The PDK used here is ASAP7 with modified .lib files: the timing, capacitance and power values were changed, while the .lef, .gds and wire RC files are unchanged. All results below are for the modified .lib, and differ from what the original PDK gives.

<file path="config.mk">
export PLATFORM = asap7
export DESIGN_NAME = uart_bus_master_flat
export DESIGN_NICKNAME = d
export VERILOG_FILES = /design/src/rtl/uart_regs_pkg.sv /design/src/rtl/uart_bus_master_if.sv /design/src/rtl/uart_poll_timer.sv /design/src/rtl/uart_bus_master.sv /design/src/flat_wrapper.sv
export SDC_FILE = /design/constraint.sdc
export NUM_CORES = 1
export LEC_CHECK = 0
export ABC_AREA = 1
export CORE_ASPECT_RATIO = 0.8
export CORE_MARGIN = 1
export CORE_UTILIZATION = 55
export CORNER = TC
export DETAILED_ROUTE_END_ITERATION = 6
export DONT_BUFFER_PORTS = 1
export PLACE_DENSITY_LB_ADDON = 0.12
export RECOVER_POWER = 100
export SLEW_MARGIN = 20
export SYNTH_ARGS = -nofsm -noshare
export SYNTH_HDL_FRONTEND = slang
export SYNTH_HIERARCHICAL = 1
export SYNTH_MINIMUM_KEEP_SIZE = 0
export SYNTH_SLANG_ARGS = --single-unit
export TC_NLDM_LIB_FILES = /design/modified/asap7sc7p5t_AO_RVT_TT_nldm_211120.lib /design/modified/asap7sc7p5t_INVBUF_RVT_TT_nldm_220122.lib /design/modified/asap7sc7p5t_OA_RVT_TT_nldm_211120.lib /design/modified/asap7sc7p5t_SIMPLE_RVT_TT_nldm_211120.lib /design/modified/asap7sc7p5t_SEQ_RVT_TT_nldm_220123.lib
</file>
<file path="constraint.sdc">
# times in ps, capacitances in fF
create_clock -name clk -period 275 [get_ports clk]
set_input_delay 55 -clock clk [delete_from_list [all_inputs] [get_ports clk]]
set_output_delay 55 -clock clk [all_outputs]
set_load 2 [all_outputs]
</file>
<file path="src/rtl/uart_regs_pkg.sv">
// UART register map, UARTCON bit positions and the bus-master state encoding.
package uart_regs_pkg;

  // Register offsets from the UART base address.
  localparam logic [31:0] TxdOffset = 32'h0000_0000;
  localparam logic [31:0] RxdOffset = 32'h0000_0004;
  localparam logic [31:0] ConOffset = 32'h0000_0008;

  // UARTCON bit indices.
  localparam int unsigned ConTxStartBit = 0;
  localparam int unsigned ConRxEnBit    = 1;
  localparam int unsigned ConTxDoneBit  = 2;
  localparam int unsigned ConRxRdyBit   = 3;

  // UARTCON write values used by the sequences.
  localparam logic [31:0] ConTxGoVal = 32'h1 << ConTxStartBit;
  localparam logic [31:0] ConRxEnVal = 32'h1 << ConRxEnBit;
  localparam logic [31:0] ConClrVal  = 32'h0;

  typedef enum logic [3:0] {
    StIdle,
    StWrTxd,
    StWrTxGo,
    StPollTDone,
    StWrClr,
    StPollTClr,
    StWrRxEn,
    StPollRRdy,
    StRdRxd,
    StPollRClr,
    StAbort,
    StResp
  } state_e;

  // True for the states that repeatedly read UARTCON waiting on a status bit.
  function automatic logic is_poll_state(state_e st);
    return (st == StPollTDone) || (st == StPollTClr) ||
           (st == StPollRRdy)  || (st == StPollRClr);
  endfunction

  // Success condition of each poll state given the two UARTCON status bits.
  function automatic logic poll_hit(state_e st, logic tx_done, logic rx_rdy);
    logic hit;
    hit = 1'b0;
    case (st)
      StPollTDone: hit = tx_done;
      StPollTClr:  hit = !tx_done;
      StPollRRdy:  hit = rx_rdy;
      StPollRClr:  hit = !rx_rdy;
      default:     hit = 1'b0;
    endcase
    return hit;
  endfunction

endpackage

</file>
<file path="src/rtl/uart_bus_master_if.sv">
// Host command/response channel plus the simple register bus toward the UART.
interface uart_bus_master_if;

  // Host command / response.
  logic        cmd_valid;
  logic        cmd_op;
  logic [7:0]  cmd_data;
  logic        cmd_ready;
  logic        rsp_valid;
  logic [7:0]  rsp_data;
  logic        rsp_err;

  // Register bus; rdata is combinational in the cycle rd is high.
  logic [31:0] addr;
  logic        wr;
  logic        rd;
  logic [31:0] wdata;
  logic [31:0] rdata;

  modport master (
    input  cmd_valid, cmd_op, cmd_data, rdata,
    output cmd_ready, rsp_valid, rsp_data, rsp_err, addr, wr, rd, wdata
  );

  modport slave (
    output cmd_valid, cmd_op, cmd_data, rdata,
    input  cmd_ready, rsp_valid, rsp_data, rsp_err, addr, wr, rd, wdata
  );

endinterface

</file>
<file path="src/rtl/uart_poll_timer.sv">
// Counts unsuccessful poll reads; expired flags the last allowed read.
module uart_poll_timer #(
  parameter int unsigned TIMEOUT = 32'd1_000_000
) (
  input  logic clk,
  input  logic reset,
  input  logic clear,
  input  logic enable,
  output logic expired
);

  logic [31:0] count_q, count_d;

  assign expired = (count_q == 32'(TIMEOUT - 32'd1));

  // Clear wins over enable; saturate at the expiry value.
  always_comb begin
    count_d = count_q;
    if (clear) begin
      count_d = '0;
    end else if (enable && !expired) begin
      count_d = count_q + 32'd1;
    end
  end

  // Counter register.
  always_ff @(posedge clk or negedge reset) begin
    if (!reset) begin
      count_q <= '0;
    end else begin
      count_q <= count_d;
    end
  end

endmodule

</file>
<file path="src/rtl/uart_bus_master.sv">
// Turns host send/receive commands into register-bus sequences on the UART block.
module uart_bus_master
  import uart_regs_pkg::*;
#(
  parameter int unsigned TIMEOUT   = 32'd1_000_000,
  parameter logic [31:0] UART_BASE = 32'h8000_0018
) (
  input logic               clk,
  input logic               reset,
  uart_bus_master_if.master bus
);

  localparam logic [31:0] TxdAddr = UART_BASE + TxdOffset;
  localparam logic [31:0] RxdAddr = UART_BASE + RxdOffset;
  localparam logic [31:0] ConAddr = UART_BASE + ConOffset;

  state_e state_q, state_d;

  logic       op_q;
  logic [7:0] txd_q;
  logic [7:0] rx_q;
  logic       err_q;

  logic        accept;
  logic        ld_rx;
  logic        set_err;
  logic        poll_clr;
  logic        poll_en;
  logic        poll_expired;
  logic        hit;

  logic        cmd_ready;
  logic        rsp_valid;
  logic [31:0] addr;
  logic [31:0] wdata;
  logic        wr;
  logic        rd;

  uart_poll_timer #(
    .TIMEOUT(TIMEOUT)
  ) u_poll_timer (
    .clk    (clk),
    .reset  (reset),
    .clear  (poll_clr),
    .enable (poll_en),
    .expired(poll_expired)
  );

  assign hit = poll_hit(state_q, bus.rdata[ConTxDoneBit], bus.rdata[ConRxRdyBit]);

  // Next-state and bus/handshake outputs, all decoded from the current state.
  always_comb begin
    state_d   = state_q;
    cmd_ready = 1'b0;
    rsp_valid = 1'b0;
    addr      = '0;
    wdata     = '0;
    wr        = 1'b0;
    rd        = 1'b0;
    accept    = 1'b0;
    ld_rx     = 1'b0;
    set_err   = 1'b0;
    poll_clr  = 1'b1;
    poll_en   = 1'b0;

    unique case (state_q)
      StIdle: begin
        cmd_ready = 1'b1;
        if (bus.cmd_valid) begin
          accept  = 1'b1;
          state_d = bus.cmd_op ? StWrRxEn : StWrTxd;
        end
      end
      StWrTxd: begin
        wr      = 1'b1;
        addr    = TxdAddr;
        wdata   = {24'b0, txd_q};
        state_d = StWrTxGo;
      end
      StWrTxGo: begin
        wr      = 1'b1;
        addr    = ConAddr;
        wdata   = ConTxGoVal;
        state_d = StPollTDone;
      end
      StPollTDone: if (hit) state_d = StWrClr;
      StWrClr: begin
        wr      = 1'b1;
        addr    = ConAddr;
        wdata   = ConClrVal;
        state_d = op_q ? StPollRClr : StPollTClr;
      end
      StPollTClr: if (hit) state_d = StResp;
      StWrRxEn: begin
        wr      = 1'b1;
        addr    = ConAddr;
        wdata   = ConRxEnVal;
        state_d = StPollRRdy;
      end
      StPollRRdy: if (hit) state_d = StRdRxd;
      StRdRxd: begin
        rd      = 1'b1;
        addr    = RxdAddr;
        ld_rx   = 1'b1;
        state_d = StWrClr;
      end
      StPollRClr: if (hit) state_d = StResp;
      StAbort: begin
        wr      = 1'b1;
        addr    = ConAddr;
        wdata   = ConClrVal;
        set_err = 1'b1;
        state_d = StResp;
      end
      StResp: begin
        rsp_valid = 1'b1;
        state_d   = StIdle;
      end
      default: state_d = StIdle;
    endcase

    // Shared poll behaviour: a hit on the final allowed read still counts as success.
    if (is_poll_state(state_q)) begin
      rd       = 1'b1;
      addr     = ConAddr;
      poll_clr = 1'b0;
      if (!hit) begin
        if (poll_expired) begin
          state_d = StAbort;
        end else begin
          poll_en = 1'b1;
        end
      end
    end
  end

  // FSM state register.
  always_ff @(posedge clk or negedge reset) begin
    if (!reset) begin
      state_q <= StIdle;
    end else begin
      state_q <= state_d;
    end
  end

  // Command latch and response capture.
  always_ff @(posedge clk or negedge reset) begin
    if (!reset) begin
      op_q  <= 1'b0;
      txd_q <= '0;
      rx_q  <= '0;
      err_q <= 1'b0;
    end else begin
      if (accept) begin
        op_q  <= bus.cmd_op;
        txd_q <= bus.cmd_data;
        rx_q  <= '0;
        err_q <= 1'b0;
      end
      if (ld_rx) begin
        rx_q <= bus.rdata[7:0];
      end
      if (set_err) begin
        err_q <= 1'b1;
        rx_q  <= '0;
      end
    end
  end

  assign bus.cmd_ready = cmd_ready;
  assign bus.rsp_valid = rsp_valid;
  assign bus.rsp_data  = rsp_valid ? rx_q : 8'h00;
  assign bus.rsp_err   = rsp_valid & err_q;
  assign bus.addr      = addr;
  assign bus.wdata     = wdata;
  assign bus.wr        = wr;
  assign bus.rd        = rd;

endmodule
</file>
<file path="src/flat_wrapper.sv">
// flat-port wrapper written by rule: the top's interface ports become plain ports
module uart_bus_master_flat import uart_regs_pkg::*;
#(
  parameter int unsigned TIMEOUT   = 32'd1_000_000,
  parameter logic [31:0] UART_BASE = 32'h8000_0018
)
  (clk, reset, bus_cmd_valid, bus_cmd_op, bus_cmd_data, bus_rdata, bus_cmd_ready, bus_rsp_valid, bus_rsp_data, bus_rsp_err, bus_addr, bus_wr, bus_rd, bus_wdata);
  uart_bus_master_if bus_i ();
  input logic clk;
  input logic reset;
  input wire logic [$bits(bus_i.cmd_valid)-1:0] bus_cmd_valid;
  input wire logic [$bits(bus_i.cmd_op)-1:0] bus_cmd_op;
  input wire logic [$bits(bus_i.cmd_data)-1:0] bus_cmd_data;
  input wire logic [$bits(bus_i.rdata)-1:0] bus_rdata;
  output wire logic [$bits(bus_i.cmd_ready)-1:0] bus_cmd_ready;
  output wire logic [$bits(bus_i.rsp_valid)-1:0] bus_rsp_valid;
  output wire logic [$bits(bus_i.rsp_data)-1:0] bus_rsp_data;
  output wire logic [$bits(bus_i.rsp_err)-1:0] bus_rsp_err;
  output wire logic [$bits(bus_i.addr)-1:0] bus_addr;
  output wire logic [$bits(bus_i.wr)-1:0] bus_wr;
  output wire logic [$bits(bus_i.rd)-1:0] bus_rd;
  output wire logic [$bits(bus_i.wdata)-1:0] bus_wdata;
  assign bus_i.cmd_valid = bus_cmd_valid;
  assign bus_i.cmd_op = bus_cmd_op;
  assign bus_i.cmd_data = bus_cmd_data;
  assign bus_i.rdata = bus_rdata;
  assign bus_cmd_ready = bus_i.cmd_ready;
  assign bus_rsp_valid = bus_i.rsp_valid;
  assign bus_rsp_data = bus_i.rsp_data;
  assign bus_rsp_err = bus_i.rsp_err;
  assign bus_addr = bus_i.addr;
  assign bus_wr = bus_i.wr;
  assign bus_rd = bus_i.rd;
  assign bus_wdata = bus_i.wdata;
  uart_bus_master #(.TIMEOUT(TIMEOUT), .UART_BASE(UART_BASE)) u_core (.clk(clk), .reset(reset), .bus(bus_i));
endmodule
</file>
<file path="asap7_excerpts/config.mk">
# Excerpt of asap7/config.mk
# The design's config.mk overrides what is set with ?=.
export DONT_USE_CELLS          = *x1p*_ASAP7* *xp*_ASAP7*
export DONT_USE_CELLS          += SDF* ICG*
export MIN_ROUTING_LAYER       ?= M2
export MIN_CLK_ROUTING_LAYER   ?= M4
export MAX_ROUTING_LAYER       ?= M7
</file>
<file path="asap7_excerpts/tech.lef">
# Excerpt of asap7/lef/asap7_tech_1x_201209.lef
LAYER M2
  TYPE ROUTING ;
  DIRECTION HORIZONTAL ;
  WIDTH 0.018 ;
  PITCH 0.045 0.036 ;
END M2
LAYER M3
  TYPE ROUTING ;
  DIRECTION VERTICAL ;
  PITCH 0.036 ;
  WIDTH 0.018 ;
END M3
LAYER M4
  TYPE ROUTING ;
  DIRECTION HORIZONTAL ;
  PITCH 0.048 ;
  WIDTH 0.024 ;
END M4
LAYER M5
  TYPE ROUTING ;
  DIRECTION VERTICAL ;
  PITCH 0.048 ;
  WIDTH 0.024 ;
END M5
LAYER M6
  TYPE ROUTING ;
  DIRECTION HORIZONTAL ;
  PITCH 0.064 ;
  WIDTH 0.032 ;
END M6
LAYER M7
  TYPE ROUTING ;
  DIRECTION VERTICAL ;
  PITCH 0.064 ;
  WIDTH 0.032 ;
  TYPE ROUTING ;
  DIRECTION VERTICAL ;
END M7
# Excerpt of asap7/lef/asap7sc7p5t_28_R_1x_220121a.lef
SITE asap7sc7p5t
  CLASS CORE ;
  SIZE 0.054 BY 0.270 ;
END asap7sc7p5t
</file>
<file path="asap7_excerpts/setRC.tcl">
# Excerpt of asap7/setRC.tcl
# kohm/um and fF/um, for estimates until the routed wires are extracted.
set_layer_rc -layer M2 -resistance 4.62311E-02 -capacitance 1.84542E-01
set_layer_rc -layer M3 -resistance 3.63251E-02 -capacitance 1.53955E-01
set_layer_rc -layer M4 -resistance 2.03083E-02 -capacitance 1.89434E-01
set_layer_rc -layer M5 -resistance 1.93005E-02 -capacitance 1.71593E-01
set_layer_rc -layer M6 -resistance 1.18619E-02 -capacitance 1.76146E-01
set_layer_rc -layer M7 -resistance 1.25311E-02 -capacitance 1.47030E-01
set_wire_rc -signal -resistance 3.23151E-02 -capacitance 1.73323E-01
set_wire_rc -clock -resistance 5.13971E-02 -capacitance 1.44549E-01
</file>
<file path="asap7_excerpts/modified/cells.lib">
/* modified .lib: these are not the original PDK's values */
/* Excerpt of the modified library that the flow read. It holds, for a selection of cell families,
   the type with the most total area after synthesis (run 1). Some cells of the worst setup path
   after synthesis (run 1) are included. Delay tables are given for some arcs of that path, cut to
   the rows and columns near its slews and loads. Further tables are examples, with their first few
   index points only. Units and nominal conditions, the same in each file, are given once.
   Everything else is left out. */
/* /design/modified/asap7sc7p5t_AO_RVT_TT_nldm_211120.lib (modified) */
library (asap7sc7p5t_AO_RVT_TT_nldm_211120) {
  delay_model : table_lookup;
  capacitive_load_unit (1,ff);
  leakage_power_unit : "1pW";
  time_unit : "1ps";
  voltage_unit : "1V";
  input_threshold_pct_fall : 50;
  input_threshold_pct_rise : 50;
  nom_voltage : 0.7;
  output_threshold_pct_fall : 50;
  output_threshold_pct_rise : 50;
  slew_lower_threshold_pct_fall : 10;
  slew_lower_threshold_pct_rise : 10;
  slew_upper_threshold_pct_fall : 90;
  slew_upper_threshold_pct_rise : 90;
  lu_table_template (delay_template_7x7_x1) {
    variable_1 : input_net_transition;
    variable_2 : total_output_net_capacitance;
  }
  cell (AO21x1_ASAP7_75t_R) {
    area : 0.08748;
    leakage_power () {
      value : 70.3731;
    }
    pin (Y) {
      direction : output;
      function : "(A1 * A2) + (B)";
      timing () {
        related_pin : "A1";
        timing_sense : positive_unate;
        timing_type : combinational;
        cell_rise (delay_template_7x7_x1) {
          index_1 ("5, 10, 20");
          index_2 ("0.72, 1.44");
          values ( \
            "14.4725, 17.3131", \
            "15.4342, 18.2734", \
            "17.2006, 20.0428" \
          );
        }
      }
    }
    pin (A1) {
      direction : input;
      capacitance : 0.583826;
    }
    pin (A2) {
      direction : input;
      capacitance : 0.598521;
    }
    pin (B) {
      direction : input;
      capacitance : 0.599274;
    }
  }
}
/* /design/modified/asap7sc7p5t_INVBUF_RVT_TT_nldm_220122.lib (modified) */
library (asap7sc7p5t_INVBUF_RVT_TT_nldm_211120) {
  lu_table_template (delay_template_7x7_x1) {
    variable_1 : input_net_transition;
    variable_2 : total_output_net_capacitance;
  }
  cell (BUFx12f_ASAP7_75t_R) {
    area : 0.26244;
    pin (Y) {
      direction : output;
      function : "A";
      timing () {
        related_pin : "A";
        timing_sense : positive_unate;
        timing_type : combinational;
        cell_rise (delay_template_7x7_x1) {
          index_1 ("20, 40");
          index_2 ("11.52, 23.04");
          values ( \
            "14.5713, 17.4543", \
            "17.7295, 20.6708" \
          );
        }
      }
    }
    pin (A) {
      direction : input;
      capacitance : 2.15545;
    }
  }
  cell (BUFx2_ASAP7_75t_R) {
    area : 0.0729;
    leakage_power () {
      value : 94.1339;
    }
    pin (Y) {
      direction : output;
      function : "A";
    }
    pin (A) {
      direction : input;
      capacitance : 0.491537;
    }
  }
  cell (INVx1_ASAP7_75t_R) {
    area : 0.04374;
    leakage_power () {
      value : 29.6721;
    }
    pin (Y) {
      direction : output;
      function : "!A";
      timing () {
        related_pin : "A";
        timing_sense : negative_unate;
        timing_type : combinational;
        cell_rise (delay_template_7x7_x1) {
          index_1 ("5, 10, 20");
          index_2 ("1.44, 2.88");
          values ( \
            "8.6603, 13.7064", \
            "10.222, 15.2354", \
            "13.4364, 18.6248" \
          );
        }
      }
    }
    pin (A) {
      direction : input;
      capacitance : 0.626127;
    }
  }
}
/* /design/modified/asap7sc7p5t_OA_RVT_TT_nldm_211120.lib (modified) */
library (asap7sc7p5t_OA_RVT_TT_nldm_211120) {
  lu_table_template (delay_template_7x7_x1) {
    variable_1 : input_net_transition;
    variable_2 : total_output_net_capacitance;
  }
  cell (OAI21x1_ASAP7_75t_R) {
    area : 0.11664;
    leakage_power () {
      value : 105.064;
    }
    pin (Y) {
      direction : output;
      function : "(!A1 * !A2) + (!B)";
      timing () {
        related_pin : "A1";
        timing_sense : negative_unate;
        timing_type : combinational;
        cell_rise (delay_template_7x7_x1) {
          index_1 ("5, 10");
          index_2 ("0.72, 1.44");
          values ( \
            "8.88518, 11.336", \
            "10.1898, 12.6652" \
          );
        }
      }
    }
    pin (A1) {
      direction : input;
      capacitance : 1.12352;
    }
    pin (A2) {
      direction : input;
      capacitance : 0.962022;
    }
    pin (B) {
      direction : input;
      capacitance : 1.2632;
    }
  }
}
/* /design/modified/asap7sc7p5t_SIMPLE_RVT_TT_nldm_211120.lib (modified) */
library (asap7sc7p5t_SIMPLE_RVT_TT_nldm_211120) {
  lu_table_template (delay_template_7x7_x1) {
    variable_1 : input_net_transition;
    variable_2 : total_output_net_capacitance;
  }
  power_lut_template (power_template_7x7_x1) {
    variable_1 : input_transition_time;
    variable_2 : total_output_net_capacitance;
  }
  cell (AND3x1_ASAP7_75t_R) {
    area : 0.08748;
    leakage_power () {
      value : 77.5852;
    }
    pin (Y) {
      direction : output;
      function : "(A * B * C)";
      timing () {
        related_pin : "B";
        timing_sense : positive_unate;
        timing_type : combinational;
        cell_rise (delay_template_7x7_x1) {
          index_1 ("10, 20");
          index_2 ("1.44, 2.88, 5.76");
          values ( \
            "20.601, 25.3759, 34.1277", \
            "22.2589, 27.0271, 35.7699" \
          );
        }
      }
    }
    pin (A) {
      direction : input;
      capacitance : 0.660526;
    }
    pin (B) {
      direction : input;
      capacitance : 0.619377;
    }
    pin (C) {
      direction : input;
      capacitance : 0.618565;
    }
  }
  cell (NAND2x1_ASAP7_75t_R) {
    area : 0.08748;
    pin (Y) {
      direction : output;
      function : "(!A) + (!B)";
      timing () {
        related_pin : "B";
        timing_sense : negative_unate;
        timing_type : combinational;
        cell_rise (delay_template_7x7_x1) {
          index_1 ("10, 20");
          index_2 ("1.44, 2.88, 5.76");
          values ( \
            "7.63779, 11.0445, 17.7435", \
            "9.73234, 13.1379, 19.8072" \
          );
        }
      }
    }
    pin (A) {
      direction : input;
      capacitance : 0.881263;
    }
    pin (B) {
      direction : input;
      capacitance : 0.881395;
    }
  }
  cell (NAND2x2_ASAP7_75t_R) {
    area : 0.1458;
    pin (Y) {
      direction : output;
      function : "(!A) + (!B)";
      timing () {
        related_pin : "B";
        timing_sense : negative_unate;
        timing_type : combinational;
        cell_rise (delay_template_7x7_x1) {
          index_1 ("5, 10");
          index_2 ("1.44, 2.88");
          values ( \
            "4.96391, 6.74975", \
            "5.9711, 7.74051" \
          );
        }
      }
    }
    pin (A) {
      direction : input;
      capacitance : 1.71062;
    }
    pin (B) {
      direction : input;
      capacitance : 1.81517;
    }
  }
  cell (NAND3x1_ASAP7_75t_R) {
    area : 0.16038;
    leakage_power () {
      value : 107.627;
    }
    pin (Y) {
      direction : output;
      function : "(!A) + (!B) + (!C)";
      internal_power () {
        related_pin : "C";
        rise_power (power_template_7x7_x1) {
          index_1 ("5, 10");
          index_2 ("0.72, 1.44");
          values ( \
            "0.592071, 0.592013", \
            "0.580872, 0.583665" \
          );
        }
      }
    }
    pin (A) {
      direction : input;
      capacitance : 1.15129;
    }
    pin (B) {
      direction : input;
      capacitance : 1.12169;
    }
    pin (C) {
      direction : input;
      capacitance : 1.07512;
    }
  }
  cell (NOR2x1_ASAP7_75t_R) {
    area : 0.08748;
    leakage_power () {
      value : 49.2377;
    }
    pin (Y) {
      direction : output;
      function : "(!A * !B)";
      timing () {
        related_pin : "B";
        timing_sense : negative_unate;
        timing_type : combinational;
        cell_fall (delay_template_7x7_x1) {
          index_1 ("10, 20");
          index_2 ("0.72, 1.44");
          values ( \
            "5.43653, 6.92502", \
            "7.00926, 8.90046" \
          );
        }
      }
      internal_power () {
        related_pin : "B";
        rise_power (power_template_7x7_x1) {
          index_1 ("5, 10, 20");
          index_2 ("0.72, 1.44, 2.88");
          values ( \
            "0.392299, 0.399988, 0.405512", \
            "0.379862, 0.391692, 0.394974", \
            "0.371322, 0.377626, 0.38463" \
          );
        }
      }
    }
    pin (A) {
      direction : input;
      capacitance : 1.07146;
    }
    pin (B) {
      direction : input;
      capacitance : 1.08838;
    }
  }
  cell (TIEHIx1_ASAP7_75t_R) {
    area : 0.04374;
    leakage_power () {
      value : 1.0522;
    }
    pin (H) {
      direction : output;
      function : "1";
    }
  }
  cell (XOR2x2_ASAP7_75t_R) {
    area : 0.16038;
    leakage_power () {
      value : 275.189;
    }
    pin (Y) {
      direction : output;
      function : "(A * !B) + (!A * B)";
      timing () {
        related_pin : "A";
        timing_sense : positive_unate;
        timing_type : combinational;
        when : "!B";
        cell_rise (delay_template_7x7_x1) {
          index_1 ("5, 10, 20");
          index_2 ("1.44, 2.88");
          values ( \
            "12.3186, 14.4077", \
            "12.9637, 15.0514", \
            "14.1598, 16.2378" \
          );
        }
      }
    }
    pin (A) {
      direction : input;
      capacitance : 0.95767;
    }
    pin (B) {
      direction : input;
      capacitance : 1.01091;
    }
  }
}
/* /design/modified/asap7sc7p5t_SEQ_RVT_TT_nldm_220123.lib (modified) */
library (asap7sc7p5t_SEQ_RVT_TT_nldm_220123) {
  lu_table_template (delay_template_7x7) {
    variable_1 : input_net_transition;
    variable_2 : total_output_net_capacitance;
  }
  power_lut_template (passive_power_template_7x1) {
    variable_1 : input_transition_time;
  }
  cell (DFFASRHQNx1_ASAP7_75t_R) {
    area : 0.37908;
    leakage_power () {
      value : 302.983;
    }
    pin (QN) {
      direction : output;
      function : "IQN";
      timing () {
        related_pin : "CLK";
        timing_sense : non_unate;
        timing_type : rising_edge;
        cell_fall (delay_template_7x7) {
          index_1 ("5, 10");
          index_2 ("1.44, 2.88, 5.76, 11.52");
          values ( \
            "55.2263, 63.8553, 76.613, 97.147", \
            "56.865, 65.4981, 78.2558, 98.7943" \
          );
        }
      }
    }
    pin (CLK) {
      direction : input;
      capacitance : 0.453641;
      internal_power () {
        when : "(!D * !RESETN * !SETN * !QN)";
        rise_power (passive_power_template_7x1) {
          index_1 ("5, 10, 20");
          values ( \
            "0.451254, 0.446343, 0.438095" \
          );
        }
      }
    }
    pin (D) {
      direction : input;
      capacitance : 0.550445;
    }
    pin (RESETN) {
      direction : input;
      capacitance : 0.724994;
    }
    pin (SETN) {
      direction : input;
      capacitance : 1.05786;
    }
    ff (IQN,IQNN) {
      clear : "!SETN";
      clocked_on : "CLK";
      next_state : "!D";
      preset : "!RESETN";
    }
  }
}
</file>
The following results are with the modified .lib, not the original.
== Use of the excerpt's cells after synthesis (run 1) ==
Instances and area
  DFFASRHQNx1: count 54, total area 20.470 um2
  NAND3x1: count 73, total area 11.708 um2
  NAND2x1: count 125, total area 10.935 um2
  NOR2x1: count 106, total area 9.273 um2
  NAND2x2: count 35, total area 5.103 um2
  BUFx2: count 58, total area 4.228 um2
  XOR2x2: count 25, total area 4.010 um2
  INVx1: count 71, total area 3.106 um2
  AND3x1: count 15, total area 1.312 um2
  OAI21x1: count 10, total area 1.166 um2
  AO21x1: count 6, total area 0.525 um2
  BUFx12f: count 2, total area 0.525 um2
  TIEHIx1: count 2, total area 0.087 um2
  types not in the excerpt (14): count 68, total area 8.165 um2
  all cells: count 650, total area 80.613 um2

== Worst setup path after synthesis (run 1), arc by arc ==
OpenSTA, ideal clock, no wires.
Start of the path
  path kind: flip-flop to flip-flop
  launch clock arrival: 0.0 ps
Arc by arc
  DFFASRHQNx1: arc CLK -> QN, edge in and out rise -> fall, input slew 0.0 ps, fanout 3, output load 3.36 fF, arc delay 64.3 ps, output arrival 64.3 ps
  INVx2: arc A -> Y, edge in and out fall -> rise, input slew 39.2 ps, fanout 4, output load 4.53 fF, arc delay 21.3 ps, output arrival 85.7 ps
  NOR3x1: arc B -> Y, edge in and out rise -> fall, input slew 25.2 ps, fanout 1, output load 0.88 fF, arc delay 10.4 ps, output arrival 96.1 ps
  NAND2x1: arc B -> Y, edge in and out fall -> rise, input slew 10.8 ps, fanout 2, output load 2.18 fF, arc delay 9.5 ps, output arrival 105.7 ps
  NOR2x1: arc B -> Y, edge in and out rise -> fall, input slew 15.0 ps, fanout 1, output load 1.15 fF, arc delay 7.2 ps, output arrival 112.9 ps
  NAND3x1: arc A -> Y, edge in and out fall -> rise, input slew 8.8 ps, fanout 2, output load 1.51 fF, arc delay 8.4 ps, output arrival 121.3 ps
  INVx1: arc A -> Y, edge in and out rise -> fall, input slew 15.4 ps, fanout 2, output load 1.47 fF, arc delay 10.6 ps, output arrival 131.9 ps
  INVx1: arc A -> Y, edge in and out fall -> rise, input slew 12.0 ps, fanout 2, output load 1.65 fF, arc delay 11.6 ps, output arrival 143.5 ps
  AND3x1: arc B -> Y, edge in and out rise -> rise, input slew 15.6 ps, fanout 3, output load 3.49 fF, arc delay 28.2 ps, output arrival 171.6 ps
  INVx1: arc A -> Y, edge in and out rise -> fall, input slew 26.6 ps, fanout 2, output load 3.14 fF, arc delay 18.8 ps, output arrival 190.4 ps
  NOR2x2: arc A -> Y, edge in and out fall -> rise, input slew 23.0 ps, fanout 8, output load 10.76 fF, arc delay 19.8 ps, output arrival 210.1 ps
  BUFx12f: arc A -> Y, edge in and out rise -> rise, input slew 30.8 ps, fanout 10, output load 13.42 fF, arc delay 16.8 ps, output arrival 226.9 ps
  NAND3x1: arc B -> Y, edge in and out rise -> fall, input slew 10.3 ps, fanout 1, output load 1.82 fF, arc delay 7.5 ps, output arrival 234.4 ps
  NAND2x2: arc B -> Y, edge in and out fall -> rise, input slew 9.7 ps, fanout 1, output load 0.55 fF, arc delay 4.8 ps, output arrival 239.2 ps
End of the path
  arrival: 239.2 ps
  required time: 257.6 ps
  slack: 18.4 ps

The following results are with the modified .lib, not the original.
==> results of run 1 <==
[cell type report]
| type | count | area, µm² |
|---|---|---|
| fillers | 846 | 57.68 |
| multi-input cells | 422 | 47.63 |
| flip-flops and latches | 54 | 20.47 |
| repair buffers | 52 | 4.724 |
| tie cells | 105 | 4.593 |
| inverters | 85 | 3.995 |
| well taps | 78 | 2.274 |
| clock buffers | 5 | 0.5103 |
| clock inverters | 3 | 0.2770 |
[worst paths after layout]
kind                            depth (start not counted)                                  startpoint  slack (ps)                                           to
worst max-delay path                                    8                 u_core/state_q[2]$_DFF_PN0_          10                                  bus_addr[3]
worst min-delay path                                    2                                bus_rdata[0]          13                   u_core/rx_q[0]$_DFFE_PN0P_
worst max register to register                         12  u_core/u_poll_timer/count_q[5]$_DFFE_PN0P_          11  u_core/u_poll_timer/count_q[24]$_DFFE_PN0P_
worst min register to register                          3                  u_core/rx_q[0]$_DFFE_PN0P_          59                   u_core/rx_q[0]$_DFFE_PN0P_
max in group asynchronous                               1                                       reset         190                   u_core/rx_q[1]$_DFFE_PN0P_
min in group asynchronous                               1                                       reset          22                  u_core/txd_q[1]$_DFFE_PN0P_
[critical path: cells and delay by family, from the launching register on]
| family | cells | cell delay, ps |
|---|---|---|
| flip-flops | 1 | 54 |
| AND/OR/NAND/NOR | 3 | 32 |
| buffers and inverters | 5 | 78 |
[kinds of logic (layout without fill, tap and decap cells)]
kind of cell	Yosys count	count (layout)	share of synthesized area (%)
compound gates	26	26	3.400
simple gates	370	370	50.73
flops	54	54	25.39
xor+xnor	26	26	5.173
other cells	3	105	0.1628
buf+inv	171	145	15.14
[per-stage QoR]
step / hold WS (ps) / instances / total power, mW / instance area [µm²]
finish: 13.27 / 804 / 1.445 / 84.48
global route: 12.10 / 804 / 1.499 / 84.48
CTS: 12.61 / 799 / 1.452 / 84.24
detailed placement: 35.90 / 790 / 1.319 / 83.37
global placement: 35.95 / 790 / 1.310 / 83.37
floorplan: 34.90 / 752 / 1.285 / 85.07
[repair_timing]
item | 4_1_cts | 5_1_grt
pin swaps | 0 | 1
hold buffers | 1 | 0
setup endpoints to repair | 2 | 6
resized for setup | 1 | 3
endpoints found under the hold margin | 54 | 0
setup buffers | 0 | 5
[flip-flops by register name (all words and copies together), names as in the netlist]
name and flops:
u_core/op_q 1, u_core/u_poll_timer/count_q 32, u_core/txd_q 8, u_core/err_q 1, u_core/state_q 4, u_core/rx_q 8
[placed cells by master (no fill, tap or decap)]
master                   netlist  layout
NOR2x2_ASAP7_75t_R             8       6
BUFx4_ASAP7_75t_R              0       5
AO32x1_ASAP7_75t_R             1       1
NAND2x1_ASAP7_75t_R          125     126
BUFx6f_ASAP7_75t_R            19       4
DFFASRHQNx1_ASAP7_75t_R       54      54
INVx1_ASAP7_75t_R             71      70
AOI21x1_ASAP7_75t_R            1       1
INVx4_ASAP7_75t_R              0       1
AO21x1_ASAP7_75t_R             6       6
TIELOx1_ASAP7_75t_R            1      51
OAI21x1_ASAP7_75t_R           10      10
INVx3_ASAP7_75t_R              2       3
TIEHIx1_ASAP7_75t_R            2      54
BUFx4f_ASAP7_75t_R             4       1
XOR2x2_ASAP7_75t_R            25      25
INVx5_ASAP7_75t_R              0       2
NAND3x1_ASAP7_75t_R           73      73
INVx2_ASAP7_75t_R             12      12
OA21x2_ASAP7_75t_R             8       8
AND2x2_ASAP7_75t_R             2       2
AND3x1_ASAP7_75t_R            15      15
NOR3x1_ASAP7_75t_R             4       4
NAND2x2_ASAP7_75t_R           35      34
BUFx2_ASAP7_75t_R             58       6
NAND3x2_ASAP7_75t_R            2       2
BUFx3_ASAP7_75t_R              3      41
XNOR2x2_ASAP7_75t_R            1       1
NOR2x1_ASAP7_75t_R           106     108
[power breakdown]
part           internal (mW)  switching [mW]
clock network         0.0493          0.0823
registers              0.390          0.0236
logic                  0.337           0.563
[routing by layer]
layer  vias up  wire length, µm
M7           -                0
M6           0                0
M5           0               46
M4          61              110
M3         211              649
M2        2749              613
M1        1941                -
==> summary.json, run 1 <==
{
  "run_status": {"value": "completed"},
  "fmax": {"value": 3772, "unit": "MHz"},
  "globalRoutem3Util": {"value": 16.58, "unit": "%"},
  "cts.path.max_buffers": {"value": 2},
  "synth_top_cell_area_share": {"value": 25.39, "unit": "%"},
  "utilization_after_layout": {"value": 59.43, "unit": "%"},
  "detail_route.vias_per_cell": {"value": 6.172},
  "pin_count": {"value": 121},
  "drt_pre_antenna_iters": {"value": 2},
  "dieArea": {"value": 199.3, "unit": "µm²"},
  "grt_start_max_net_pins": {"value": 55},
  "clk_transition_reported_paths": {"value": 21, "unit": "ps"},
  "clock_skew": {"value": 3.438, "unit": "ps"},
  "max-slew-margin-rel": {"value": 35.84, "unit": "%"},
  "drc": {"value": 0},
  "place_hpwl": {"value": 1.140, "unit": "mm"},
  "cts-buffers-inserted": {"value": 5},
  "unrepaired_setup_endpoints_after_global_routing": {"value": "false"},
  "yosys-top-cells-area": {"value": "DFFASRHQNx1_ASAP7_75t_R (25%), NAND3x1_ASAP7_75t_R (15%), NAND2x1_ASAP7_75t_R (14%)"},
  "cp_slowest_stage_delay": {"value": 54, "unit": "ps"},
  "cts_num_sinks": {"value": 54},
  "critPathMaxFanout": {"value": 11},
  "cp.required": {"value": 220, "unit": "ps"},
  "hold_viol_final": {"value": 0},
  "layout_min_cycle_time": {"value": 265.1, "unit": "ps"},
  "drtIter0Drc": {"value": 83},
  "placeableCoreArea": {"value": 142.2, "unit": "µm²"},
  "critical_path_class": {"value": "reg2out"},
  "post_synthesis_cell_area": {"value": 80.61, "unit": "µm²"},
  "wire_per_inst": {"value": 1.765, "unit": "µm"},
  "insertedDiodeCount": {"value": 0},
  "tritoncts": {"value": "built"},
  "synth_cell_types": {"value": 27},
  "worstSetupStartpointType": {"value": "flip-flop"},
  "post-route-period-util": {"value": 96.42, "unit": "%"},
  "final_layout_size_suffix_gt1_share": {"value": 21.07, "unit": "%"},
  "grtUsagem2": {"value": 21.99, "unit": "%"},
  "cp_data_arrival_time": {"value": 210, "unit": "ps"},
  "globalRoutem4Util": {"value": 2.634, "unit": "%"},
  "globalRouteTotalUtil": {"value": 8.874, "unit": "%"},
  "synth.most_common_cell": {"value": "NAND2x1_ASAP7_75t_R"},
  "fin_tns_setup": {"value": 0, "unit": "ps"},
  "wl": {"value": 1.419, "unit": "mm"},
  "cts.root.buffer_cell": {"value": "BUFx4_ASAP7_75t_R"},
  "postRouteAntennaNets": {"value": 0},
  "grt_overflow": {"value": 0},
  "initial_utilization": {"value": 56.71, "unit": "%"},
  "h-tree-depth": {"value": 2},
  "maxCapViolations": {"value": 0},
  "postSynth.asyncResetShare": {"value": 100.0, "unit": "%"},
  "number_of_pins_exceeding_their_max_slew_limit_in_the_final_report": {"value": 0},
  "ys_top_cells_by_count": {"value": "NAND2x1_ASAP7_75t_R (125), NOR2x1_ASAP7_75t_R (106), NAND3x1_ASAP7_75t_R (73), INVx1_ASAP7_75t_R (71), BUFx2_ASAP7_75t_R (58)"},
  "netlist_instances": {"value": 650},
  "ys_seq_area_share": {"value": 25.39, "unit": "%"},
  "synthDominantAreaCellType": {"value": "DFFASRHQNx1_ASAP7_75t_R"},
  "setup-violations-final": {"value": 0},
  "busiest_layer": {"value": "M2"},
  "grt_pass1_wl": {"value": 2.292, "unit": "mm"},
  "dp_slack": {"value": 14.66, "unit": "ps"},
  "worst-slew-pin-transition": {"value": 205.3, "unit": "ps"},
  "worstSkewPairLatency": {"value": 39, "unit": "ps"},
  "route.vias.total": {"value": 4962},
  "number_of_core_rows": {"value": 39},
  "area_growth_syn_to_fin": {"value": 4.793, "unit": "%"},
  "timing.critical_path.cells": {"value": "BUFx3, INVx2, NOR2x1, BUFx3, INVx2, NOR2x2, INVx4, NAND2x2"},
  "nets_final": {"value": 769},
  "gp_routability_congestion": {"value": 0.5729},
  "vdd_ir_drop_max": {"value": 5.005, "unit": "mV"},
  "synthesis.yosys.warnings": {"value": 34},
  "postSynthRegisterBits": {"value": 54},
  "dominantRegCellSynth": {"value": "DFFASRHQNx1_ASAP7_75t_R"},
  "setup.worst_path.end_class": {"value": "output port"},
  "power_density": {"value": 17100, "unit": "mW/mm²"},
  "final_critical_path_setup_slack": {"value": 9.856, "unit": "ps"},
  "synthesis.area_per_instance": {"value": 0.1240, "unit": "µm²"},
  "die-height": {"value": 12.83, "unit": "µm"},
  "timing.critical_path.slowest_stage_cell": {"value": "DFFASRHQNx1_ASAP7_75t_R"},
  "worst_hold_path_type": {"value": "in2reg"},
  "vias_in_the_first_global_route": {"value": 4760},
  "port_buffers": {"value": 0},
  "static-leakage-power": {"value": 51.88, "unit": "nW"},
  "die_w": {"value": 15.54, "unit": "µm"}
}
No activity file was read; power rests on OpenSTA's default activity.
==> inputs of run 2 (changes only) <==
--- a/config.mk
+++ b/config.mk
@@ -8,7 +8,7 @@
 export ABC_AREA = 1
 export CORE_ASPECT_RATIO = 0.8
 export CORE_MARGIN = 1
-export CORE_UTILIZATION = 55
+export CORE_UTILIZATION = 60
 export CORNER = TC
 export DETAILED_ROUTE_END_ITERATION = 6
 export DONT_BUFFER_PORTS = 1
The following results are with the modified .lib, not the original.
==> run 2 against run 1 <==
Net effect: flip-flop and latch count stayed put; hold slack improved by 0.61 ps; maximum frequency is 0.25% lower; via count is 0.71% lower; register-to-register slack improved by 3 ps; die area shrank 7.2%; combinational power fell by 5.7%; clock skew grew 0.14 ps; first-iteration DRC count grew 57%; sequential share of layout area is 0.36 points higher.
==> summary.json, run 2 (synthesis gave the netlist of run 1 again) <==
{
  "worstSkewPairLatency": {"value": 39, "unit": "ps"},
  "cp_slowest_stage_delay": {"value": 54, "unit": "ps"},
  "grt_pass1_wl": {"value": 2.208, "unit": "mm"},
  "fmax": {"value": 3762, "unit": "MHz"},
  "static-leakage-power": {"value": 50.47, "unit": "nW"},
  "placeableCoreArea": {"value": 132.4, "unit": "µm²"},
  "maxCapViolations": {"value": 0},
  "detail_route.vias_per_cell": {"value": 6.237},
  "fin_tns_setup": {"value": 0, "unit": "ps"},
  "layout_commonest_cell": {"value": "NAND2x1_ASAP7_75t_R"},
  "cts.root.buffer_cell": {"value": "BUFx4_ASAP7_75t_R"},
  "gp_routability_congestion": {"value": 0.5594},
  "wl": {"value": 1.356, "unit": "mm"},
  "largest_reg_flops": {"value": 32},
  "critPathMaxFanout": {"value": 11},
  "clk_transition_reported_paths": {"value": 21, "unit": "ps"},
  "cp.required": {"value": 220, "unit": "ps"},
  "h-tree-depth": {"value": 2},
  "critical_path.n_buffers_inverters": {"value": 5},
  "max-slew-margin-rel": {"value": 46.71, "unit": "%"},
  "globalRoutem4Util": {"value": 3.395, "unit": "%"},
  "final_layout_size_suffix_gt1_share": {"value": 19.47, "unit": "%"},
  "critical_path_class": {"value": "reg2out"},
  "unrepaired_setup_endpoints_after_global_routing": {"value": "false"},
  "worst-slew-pin-transition": {"value": 170.5, "unit": "ps"},
  "cp_top_family": {"value": "buffers and inverters"},
  "drc": {"value": 0},
  "top_regs": {"value": "u_core/u_poll_timer/count_q (32), u_core/rx_q (8), u_core/txd_q (8)"},
  "wire_per_inst": {"value": 1.716, "unit": "µm"},
  "tritoncts": {"value": "built"},
  "number_of_core_rows": {"value": 38},
  "vias_in_the_first_global_route": {"value": 4753},
  "grt_start_max_net_pins": {"value": 55},
  "die_w": {"value": 14.96, "unit": "µm"},
  "power_density": {"value": 16750, "unit": "mW/mm²"},
  "postRouteAntennaNets": {"value": 0},
  "final_cell_area": {"value": 83.24, "unit": "µm²"},
  "timing.critical_path.cells": {"value": "BUFx3, INVx2, NOR2x1, BUFx3, INVx2, NOR2x2, INVx3, NAND2x1"},
  "cts.path.max_buffers": {"value": 2},
  "placed_cell_area": {"value": 82.76, "unit": "µm²"},
  "cts-buffers-inserted": {"value": 5},
  "cts_num_sinks": {"value": 54},
  "globalRouteTotalUtil": {"value": 9.182, "unit": "%"},
  "largest_register": {"value": "u_core/u_poll_timer/count_q"},
  "area_growth_syn_to_fin": {"value": 3.255, "unit": "%"},
  "nets_final": {"value": 757},
  "setup.worst_path.end_class": {"value": "output port"},
  "route.vias.total": {"value": 4927},
  "place_hpwl": {"value": 1.083, "unit": "mm"},
  "drt_pre_antenna_iters": {"value": 6},
  "hold_viol_final": {"value": 0},
  "busiest_layer": {"value": "M2"},
  "worstSetupStartpointType": {"value": "flip-flop"},
  "layout.cells.most_common_list": {"value": "NAND2x1_ASAP7_75t_R (128), NOR2x1_ASAP7_75t_R (108), NAND3x1_ASAP7_75t_R (73)"},
  "run_status": {"value": "completed"},
  "drtIter0Drc": {"value": 130},
  "grt_overflow": {"value": 0},
  "clock_skew": {"value": 3.579, "unit": "ps"},
  "grtUsagem2": {"value": 21.61, "unit": "%"},
  "number_of_pins_exceeding_their_max_slew_limit_in_the_final_report": {"value": 0},
  "setup-violations-final": {"value": 0},
  "dieArea": {"value": 185.0, "unit": "µm²"},
  "layout_min_cycle_time": {"value": 265.8, "unit": "ps"},
  "insertedDiodeCount": {"value": 0},
  "finalNonFillerCells": {"value": 790},
  "pin_count": {"value": 121},
  "initial_utilization": {"value": 60.88, "unit": "%"},
  "timing.critical_path.slowest_stage_cell": {"value": "DFFASRHQNx1_ASAP7_75t_R"},
  "die-height": {"value": 12.37, "unit": "µm"},
  "dp_cells": {"value": 781},
  "post-route-period-util": {"value": 96.66, "unit": "%"},
  "globalRoutem3Util": {"value": 17.23, "unit": "%"},
  "worst_hold_path_type": {"value": "in2reg"},
  "cp_data_arrival_time": {"value": 211, "unit": "ps"},
  "vdd_ir_drop_max": {"value": 6.100, "unit": "mV"},
  "port_buffers": {"value": 0}
}
[run 2: cell types whose count changed in the layout (fill, tap and decap cells not counted)]
cell | before | now
BUFx6f_ASAP7_75t_R | 4 | 5
NAND2x2_ASAP7_75t_R | 34 | 32
INVx5_ASAP7_75t_R | 2 | 0
BUFx3_ASAP7_75t_R | 41 | 30
NAND2x1_ASAP7_75t_R | 126 | 128
INVx3_ASAP7_75t_R | 3 | 4
BUFx4f_ASAP7_75t_R | 1 | 0
[run 2: layout make-up]
| class | instances | area, µm² |
|---|---|---|
| clock buffers | 6 | 0.5832 |
| clock inverters | 2 | 0.1604 |
| fillers | 759 | 49.18 |
| inverters | 85 | 3.980 |
| multi-input cells | 422 | 47.52 |
| flip-flops and latches | 54 | 20.47 |
| well taps | 76 | 2.216 |
| tie cells | 105 | 4.593 |
| repair buffers | 40 | 3.718 |
[run 2: metrics by stage]
stage	setup WS (ps)	util, %	hold WS [ps]	power, mW
global route	0.4537	62.86	11.71	1.442
finish	9.187	62.86	13.88	1.394
CTS	0.6980	63.11	13.02	1.424
floorplan	18.38	-	34.90	1.285
detailed placement	18.92	62.50	36.28	1.294
global placement	20.37	62.50	36.27	1.287
[run 2: repair_timing]
item	in CTS	in global routing
setup endpoints to repair	0	3
hold buffers	1	0
endpoints found under the hold margin	54	0
gates resized for setup	0	1
setup buffers	0	0
[run 2: metal layers]
layer / vias up / wire [µm]
M1: 1917 / -
M2: 2694 / 555
M3: 264 / 610
M4: 52 / 142
M5: 0 / 48
M6: 0 / 0
M7: - / 0
[run 2: where the power goes]
group / switching [mW] / internal (mW) / total [mW]
registers: 0.0266 / 0.390 / 0.417
clock network: 0.0787 / 0.0499 / 0.129
logic: 0.547 / 0.302 / 0.849
total: 0.653 / 0.742 / 1.39
[run 2: final timing paths]
| kind | start | to | slack [ps] | depth (start not counted) |
|---|---|---|---|---|
| min | bus_rdata[7] | u_core/rx_q[7]$_DFFE_PN0P_ | 14 | 2 |
| max | u_core/state_q[2]$_DFF_PN0_ | bus_addr[4] | 9 | 8 |
| min reg2reg | u_core/rx_q[0]$_DFFE_PN0P_ | u_core/rx_q[0]$_DFFE_PN0P_ | 60 | 3 |
| max reg2reg | u_core/u_poll_timer/count_q[5]$_DFFE_PN0P_ | u_core/u_poll_timer/count_q[24]$_DFFE_PN0P_ | 14 | 12 |
| min in group asynchronous | reset | u_core/u_poll_timer/count_q[25]$_DFFE_PN0P_ | 35 | 1 |
| max in group asynchronous | reset | u_core/state_q[2]$_DFF_PN0_ | 197 | 1 |
